$ cat config.mk
export PLATFORM = ihp-sg13g2
export DESIGN_NAME = gen_window_sequencer_flat
export DESIGN_NICKNAME = d
export VERILOG_FILES = /design/src/rtl/gen_window_sequencer_if.sv /design/src/rtl/gen_window_sequencer.sv /design/src/flat_wrapper.sv
export SDC_FILE = /design/constraint.sdc
export NUM_CORES = 1
export LEC_CHECK = 0
export BUFFER_PORTS_ARGS = -buffer_cell sg13g2_buf_2
export CAP_MARGIN = 20
export CORE_MARGIN = 20
export CORE_UTILIZATION = 35
export CTS_BUF_LIST = sg13g2_buf_4 sg13g2_buf_8
export DETAILED_ROUTE_END_ITERATION = 8
export PLACE_DENSITY_LB_ADDON = 0.2
export REMOVE_ABC_BUFFERS = 1
export SLEW_MARGIN = 0
export SYNTH_ARGS = -nofsm -noshare
export SYNTH_HDL_FRONTEND = slang
export SYNTH_SLANG_ARGS = --single-unit
$ cat constraint.sdc
create_clock -name Clk -period 1.75 [get_ports Clk]
set_input_delay 0.0875 -clock Clk [delete_from_list [all_inputs] [get_ports Clk]]
set_output_delay 0.0875 -clock Clk [all_outputs]
set_load 0.005 [all_outputs]
$ cat src/rtl/gen_window_sequencer_if.sv
// Beat bus from the window sequencer to the four-lane multiplier stage.
// The master drives frow/check_wcol_out/out_last under out_valid, and the slave answers with out_ready.
interface gen_window_sequencer_if;
    logic        out_valid;
    logic        out_ready;
    logic [31:0] frow;
    logic [1:0]  check_wcol_out;
    logic        out_last;

    modport master (
        output out_valid,
        output frow,
        output check_wcol_out,
        output out_last,
        input  out_ready
    );

    modport slave (
        input  out_valid,
        input  frow,
        input  check_wcol_out,
        input  out_last,
        output out_ready
    );
endinterface

$ cat src/rtl/gen_window_sequencer.sv
// Row/column sweep sequencer for the generate_window multiply stage.
// It walks rows 0..cfg_rows-1, and within each row steps sel through 0..cfg_sel, issuing one beat per step.
module gen_window_sequencer #(
    parameter int unsigned ROW_W = 16
) (
    input  logic                 Clk,
    input  logic                 Rst,
    input  logic                 start,
    input  logic [ROW_W-1:0]     num_rows,
    input  logic [1:0]           last_sel,
    gen_window_sequencer_if.master out_if,
    output logic                 busy,
    output logic                 done
);

    typedef enum logic [1:0] {
        IDLE  = 2'd0,
        ISSUE = 2'd1,
        DONE  = 2'd2
    } state_t;

    state_t           state_q, state_d;
    logic [ROW_W-1:0] row_q, row_d;
    logic [1:0]       sel_q, sel_d;
    logic [ROW_W-1:0] cfg_rows_q, cfg_rows_d;
    logic [1:0]       cfg_sel_q, cfg_sel_d;
    logic             is_last;

    // The last beat is decoded from registered counters only, so out_ready has no combinational path to any output.
    assign is_last = (row_q == (cfg_rows_q - ROW_W'(1))) && (sel_q == cfg_sel_q);

    always_ff @(posedge Clk) begin
        if (Rst) begin
            state_q    <= IDLE;
            row_q      <= '0;
            sel_q      <= '0;
            cfg_rows_q <= '0;
            cfg_sel_q  <= '0;
        end else begin
            state_q    <= state_d;
            row_q      <= row_d;
            sel_q      <= sel_d;
            cfg_rows_q <= cfg_rows_d;
            cfg_sel_q  <= cfg_sel_d;
        end
    end

    always_comb begin
        state_d    = state_q;
        row_d      = row_q;
        sel_d      = sel_q;
        cfg_rows_d = cfg_rows_q;
        cfg_sel_d  = cfg_sel_q;
        unique case (state_q)
            IDLE: begin
                if (start) begin
                    if (num_rows != '0) begin
                        cfg_rows_d = num_rows;
                        cfg_sel_d  = (last_sel == 2'd3) ? 2'd2 : last_sel;
                        row_d      = '0;
                        sel_d      = '0;
                        state_d    = ISSUE;
                    end else begin
                        state_d = DONE;
                    end
                end
            end
            ISSUE: begin
                if (out_if.out_ready) begin
                    if (is_last) begin
                        state_d = DONE;
                    end else if (sel_q != cfg_sel_q) begin
                        sel_d = sel_q + 2'd1;
                    end else begin
                        sel_d = '0;
                        row_d = row_q + ROW_W'(1);
                    end
                end
            end
            DONE: state_d = IDLE;
            default: state_d = IDLE;
        endcase
    end

    always_comb begin
        out_if.out_valid      = 1'b0;
        out_if.frow           = '0;
        out_if.check_wcol_out = '0;
        out_if.out_last       = 1'b0;
        busy                  = 1'b0;
        done                  = 1'b0;
        unique case (state_q)
            ISSUE: begin
                out_if.out_valid      = 1'b1;
                out_if.frow           = 32'(row_q);
                out_if.check_wcol_out = sel_q;
                out_if.out_last       = is_last;
                busy                  = 1'b1;
            end
            DONE:    done = 1'b1;
            default: ;
        endcase
    end

endmodule

$ cat src/flat_wrapper.sv
// flat-port wrapper written by rule: the top's interface ports become plain ports
module gen_window_sequencer_flat 
#(
    parameter int unsigned ROW_W = 16
)
  (Clk, Rst, start, num_rows, last_sel, busy, done, out_if_out_valid, out_if_frow, out_if_check_wcol_out, out_if_out_last, out_if_out_ready);
  gen_window_sequencer_if out_if_i ();
  input  logic Clk;
  input  logic Rst;
  input  logic start;
  input  logic [ROW_W-1:0] num_rows;
  input  logic [1:0] last_sel;
  output logic busy;
  output logic done;
  output wire logic [$bits(out_if_i.out_valid)-1:0] out_if_out_valid;
  output wire logic [$bits(out_if_i.frow)-1:0] out_if_frow;
  output wire logic [$bits(out_if_i.check_wcol_out)-1:0] out_if_check_wcol_out;
  output wire logic [$bits(out_if_i.out_last)-1:0] out_if_out_last;
  input wire logic [$bits(out_if_i.out_ready)-1:0] out_if_out_ready;
  assign out_if_out_valid = out_if_i.out_valid;
  assign out_if_frow = out_if_i.frow;
  assign out_if_check_wcol_out = out_if_i.check_wcol_out;
  assign out_if_out_last = out_if_i.out_last;
  assign out_if_i.out_ready = out_if_out_ready;
  gen_window_sequencer #(.ROW_W(ROW_W)) u_core (.Clk(Clk), .Rst(Rst), .start(start), .num_rows(num_rows), .last_sel(last_sel), .out_if(out_if_i), .busy(busy), .done(done));
endmodule
==> results of run 1 <==
cells by family (layout without fill, tap and decap cells):
| logic type | after synthesis | after routing | synth area share (%) |
|---|---|---|---|
| AND/OR/NAND/NOR | 165 | 165 | 31.9 |
| AO/OA/AOI/OAI | 52 | 52 | 10.2 |
| buffers and inverters | 49 | 109 | 8.35 |
| flip-flops | 38 | 38 | 37.7 |
| multiplexers | 21 | 21 | 7.72 |
| XOR/XNOR | 13 | 13 | 3.82 |
| other | 2 | 54 | 0.294 |
flip-flops by register name, summed over array words and instances, names as in the netlist:
signal and flops:
u_core.cfg_rows_q 16, u_core.cfg_sel_q 2, u_core.row_q 16, u_core.sel_q 2, u_core.state_q 2
synth_stat cells (2+ instances only):
| master | count |
|---|---|
| and3_2 | 2 |
| and3_1 | 3 |
| nand2b_1 | 16 |
| inv_1 | 17 |
| mux2_1 | 21 |
| nand3_1 | 7 |
| nor4_1 | 6 |
| nand3b_1 | 6 |
| xnor2_1 | 5 |
| dfrbpq_1 | 38 |
| nand2_1 | 15 |
| nor3_1 | 18 |
| and2_1 | 49 |
| a21oi_1 | 7 |
| nor2_1 | 11 |
| buf_1 | 28 |
| nand4_1 | 6 |
| a21o_1 | 4 |
| or2_1 | 10 |
| and4_1 | 3 |
| buf_8 | 3 |
| nor2b_1 | 6 |
| o21ai_1 | 37 |
| a221oi_1 | 3 |
| nor4_2 | 2 |
| xor2_1 | 8 |
layout make-up:
| class | count | area, um^2 | area share [%] |
|---|---|---|---|
| clock inverter | 2 | 10.9 | 0.185 |
| inverter | 17 | 92.5 | 1.57 |
| sequential | 38 | 1870 | 31.8 |
| timing repair buffer | 81 | 693 | 11.8 |
| tie | 54 | 392 | 6.67 |
| clock buffer | 9 | 131 | 2.22 |
| multi-input combinational | 251 | 2690 | 45.8 |
how the worst min path moves through the flow:
stage / slack, ns / cells past startpoint / startpoint / to
6_report: 0.05 / 4 / last_sel[1] / u_core.cfg_sel_q[0]
5_1_grt: 0.04 / 4 / last_sel[1] / u_core.cfg_sel_q[0]
4_1_cts: 0.04 / 4 / last_sel[1] / u_core.cfg_sel_q[0]
3_5_place_dp: 0.29 / 4 / last_sel[1] / u_core.cfg_sel_q[0]
3_3_place_gp: 0.29 / 4 / last_sel[1] / u_core.cfg_sel_q[0]
2_1_floorplan: 0.14 / 1 / Rst / u_core.row_q[0]
stage by stage:
| step | total power (W) | hold WS (ns) | setup WS [ns] |
|---|---|---|---|
| 6_report | 0.00195 | 0.0544 | 0.0473 |
| 5_1_grt | 0.00203 | 0.0425 | -0.0616 |
| 4_1_cts | 0.00195 | 0.0381 | 0.0147 |
| 3_5_place_dp | 0.00154 | 0.288 | -0.0414 |
| 3_3_place_gp | 0.00154 | 0.288 | 0.0306 |
| 2_1_floorplan | 0.00145 | 0.140 | 0.134 |
layer usage:
metal | track usage [%] | routed length, um | up-vias
Metal1 | - | - | 1333
Metal2 | 13.7 | 5520 | 1026
Metal3 | 8.43 | 4350 | 48
Metal4 | 0 | 259 | 5
Metal5 | 0 | 36 | -
what timing repair did:
| item | 4_1_cts | 5_1_grt |
|---|---|---|
| pin swaps | 3 | 6 |
| endpoints found under the hold margin | 0 | 0 |
| setup buffers | 3 | 8 |
| resized for setup | 2 | 14 |
| setup endpoints to repair | 9 | 22 |
critical path: stages, from the launching register on:
cell      delay (ns)
dfrbpq_1        0.19
nor4_2          0.18
and4_2          0.24
xnor2_1         0.10
nand4_1         0.16
nor4_2          0.23
nand2_2         0.11
nor3_2          0.08
buf_2           0.10
where the power goes:
group          switching (W)  total [W]  internal (W)
combinational       0.000167   0.000322      0.000156
clock               0.000203   0.000395      0.000192
sequential         0.0000219    0.00124       0.00121
total               0.000392    0.00195       0.00156
==> metrics.yaml, run 1 <==
synth_area_um2: 4940
vias: 2412
antenna_found_initial: 0
clock_latency_ns: 0.23
die-area_um2: 25200
rows: 30
outcome: "complete, no violations"
core-area_um2: 13400
nNetsFinal: 474
fillCellCount: 877
wirelength_um: 10200
cp_max_fo: 3
timing.reg2reg.setup_slack_ns: 0.06
clkSinkCount: 38
taps: 0
ys_ff_latch: 38
dp.cells: 430
grt_overflow: 0
r2r_end: "u_core.row_q[14]"
mostFrequentLayoutCells: "buf_2, and2_1, tiehi"
required_ns: 1.66
final_cell_area_um2: 5880
place_area_um2: 5590
synth.area.top_cells: "dfrbpq_1, and2_1, mux2_1"
grt_usage_pct: 5.38
drt-initial-drc-count: 171
dieWidth_um: 159
maxCapViolations: 0
drt-pass1-iter-count: 4
timing.final.crit_share_pct: 97.3
numCtsBuffers: 9
initial_utilization_pct: 36.7
worstReg2RegStart: "u_core.cfg_rows_q[7]"
syn_avg_cell_area_um2: 14.5
irDropWorstVdd_mv: 4.93
synth_top_area_cell: "dfrbpq_1"
clk_pin_slew_ns: 0.04
final_common_cell: "buf_2"
startpoint_type: "flop"
fin_cells: 452
skew_ns: 0.00472
drive_gt1_share_pct: 17.5
drtAntennaViolNets: 0
grt_pass1_vias: 2312
seq_area_frac_synth_pct: 37.7
p_leak_nw: 488
grt_max_degree: 9
maxSlewViolCount: 0
tns_ns: 0
grt_pass1_wl_um: 15400
final_core_util_pct: 43.7
arrival_ns: 1.62
r2r_cells: 10
worstMarginPinSlew_ns: 0.310
end_kind: "output pin"
ctsHoldBuffers: 0
routedWlPerCell_um: 22.5
fmax_mhz: 587
fin_crit_ns: 1.70
synth_top_area_share_pct: 37.7
ys_types: 35
root_buffer: "buf_4"
io_buffers: 43
cts.htree.levels: 3
crit_path_end: "out_if_out_last"
critPathLaunch: "u_core.cfg_rows_q[7]"
hpwlAfterDp_um: 8110
slew-limit-headroom_pct: 87.6
crit_type: "reg -> out"
power_density_nw_per_um2: 333
setup_viol: 0
syn2layout_area_growth_pct: 19.1
diodes: 0
cts_tree: "built"
yosysWarnings: 1
drv_fanout: 0
synthCells: 340
ys.flop_type: "dfrbpq_1"
min_path_type: "in -> reg"
vias_per_cell: 5.34
gp_congestion: 0.506
hold_viol: 0
chipHeight_um: 159
ios: 60
cts.path.max_buffers: 2
drc: 0
rsz0062_at_grt: "true"
(Power assumes the default switching activity.)
==> inputs of run 2 (changes only) <==
CORE_UTILIZATION = 60   (was 35)
clock period = 2.1 ns   (was 1.75 ns; I/O delays follow)
==> metrics.yaml, run 2 (synthesized netlist as in run 1, its figures left out) <==
fmax_mhz: 530
tns_ns: 0  # unchanged
mostFrequentLayoutCells: "and2_1, buf_2, dfrbpq_1, tiehi, o21ai_1"  # was buf_2, and2_1, tiehi
grt_pass1_vias: 2338  # was 2312
min_path_type: "in -> reg"  # unchanged
final_common_cell: "and2_1"  # was buf_2
numCtsBuffers: 9  # unchanged
taps: 0  # unchanged
diodes: 0  # unchanged
grt_overflow: 0  # unchanged
timing.final.crit_share_pct: 89.9
maxCapViolations: 0  # unchanged
root_buffer: "buf_4"  # unchanged
wirelength_um: 9520  # was 10200 um
cp_max_fo: 8  # was 3
dieWidth_um: 131  # was 159 um
syn2layout_area_growth_pct: 14.5  # was 19.1%
routedWlPerCell_um: 22.1  # was 22.5 um
drc: 0  # unchanged
grt_pass1_wl_um: 14900  # was 15400 um
setup_viol: 0  # unchanged
required_ns: 2.20  # was 1.66 ns
irDropWorstVdd_mv: 3.34  # was 4.93 mV
hold_viol: 0  # unchanged
drive_gt1_share_pct: 14.2  # was 17.5%
rows: 23  # was 30
fin_cells: 431  # was 452
clk_pin_slew_ns: 0.04  # about the same
drt-pass1-iter-count: 4  # unchanged
crit_type: "reg -> reg"  # was reg -> out
drv_fanout: 0  # unchanged
core-area_um2: 7850  # was 13400 um^2
dp.cells: 420  # was 430
ctsHoldBuffers: 0  # unchanged
antenna_found_initial: 0  # unchanged
io_buffers: 43  # unchanged
end_kind: "flop"  # was output pin
grt_usage_pct: 7.72  # was 5.38%
arrival_ns: 1.99  # was 1.62 ns
worstMarginPinSlew_ns: 0.299  # was 0.310 ns
chipHeight_um: 131  # was 159 um
cts_setup_buffers: 0  # was 3
drtAntennaViolNets: 0  # unchanged
clkSinkCount: 38  # unchanged
power_density_nw_per_um2: 281  # was 333 nW/um^2
die-area_um2: 17100  # was 25200 um^2
maxSlewViolCount: 0  # unchanged
cts_tree: "built"  # unchanged
top_regs: "u_core.cfg_rows_q (16), u_core.row_q (16)"  # unchanged
grt_max_degree: 9  # unchanged
skew_ns: 0.00427  # was 0.00472 ns
drt-initial-drc-count: 120  # was 171
clock_latency_ns: 0.22  # was 0.23 ns
fillCellCount: 404  # was 877
initial_utilization_pct: 62.9  # was 36.7%
slew-limit-headroom_pct: 88.1  # was 87.6%
ios: 60  # unchanged
outcome: "complete, no violations"  # unchanged
vias: 2374  # was 2412
rsz0062_at_grt: "false"  # was true
p_leak_nw: 160  # was 488 nW
hpwlAfterDp_um: 7940  # was 8110 um
fin_crit_ns: 1.89
ctsResizeCount: 0  # was 2
nNetsFinal: 453  # was 474
cts.path.max_buffers: 2  # unchanged
startpoint_type: "flop"  # unchanged
vias_per_cell: 5.51  # was 5.34
gp_congestion: 0.526  # was 0.506
cts.htree.levels: 3  # unchanged
==> run 2: cell types whose count changed in the layout (fill, tap and decap cells not counted), sizes merged <==
cell	before	now
buf	90	69
==> run 2: routing by layer <==
layer	wire length (um)	part of all wire (%)	track usage, %
Metal2	5240	55	20.5
Metal3	4030	42	11.5
Metal4	257	2.7	0
Metal5	0	0	0
==> run 2: final timing paths <==
check                                     startpoint                   to  slack [ns]  cells past startpoint
worst min-delay path                     last_sel[1]  u_core.cfg_sel_q[0]        0.09                      4
worst max register to register  u_core.cfg_rows_q[8]     u_core.row_q[12]        0.21                      9
worst min register to register   u_core.cfg_sel_q[0]  u_core.cfg_sel_q[0]        0.32                      2
worst max-delay path            u_core.cfg_rows_q[8]     u_core.row_q[12]        0.21                      9
==> run 2: final cells by class <==
type / count / area, um^2 / area share [%]
multi-input cells: 251 / 2650 / 46.8
flip-flops and latches: 38 / 1860 / 32.9
repair buffers: 60 / 517 / 9.15
tie cells: 54 / 392 / 6.93
clock buffers: 9 / 131 / 2.31
inverters: 17 / 92.5 / 1.64
clock inverters: 2 / 10.9 / 0.193
==> run 2: power by group <==
part / switching, W / total [W] / internal [W]
registers: 0.0000203 / 0.00103 / 0.00101
logic: 0.000128 / 0.000238 / 0.000110
clock network: 0.000157 / 0.000316 / 0.000160
total: 0.000305 / 0.00159 / 0.00128
==> run 2: worst max-delay path, stage by stage (launching register included) <==
cell and delay, ns:
dfrbpq_1 0.21, nor4_2 0.22, and4_1 0.25, xnor2_1 0.12
nand4_1 0.14, nor4_2 0.25, a21o_1 0.25, buf_2 0.18
o21ai_1 0.09, o21ai_1 0.04
==> run 2: stage by stage <==
stage / worst slack (ns) / area, um^2 / util (%) / hold slack [ns] / power [W]
2_1_floorplan: 0.484 / 4990 / - / 0.158 / 0.00121
3_3_place_gp: 0.307 / 5510 / 70.2 / 0.304 / 0.00127
3_5_place_dp: 0.228 / 5510 / 70.2 / 0.317 / 0.00128
4_1_cts: 0.217 / 5650 / 72.0 / 0.0815 / 0.00159
5_1_grt: 0.0687 / 5650 / 72.0 / 0.0946 / 0.00164
6_report: 0.212 / 5650 / 72.0 / 0.0860 / 0.00159
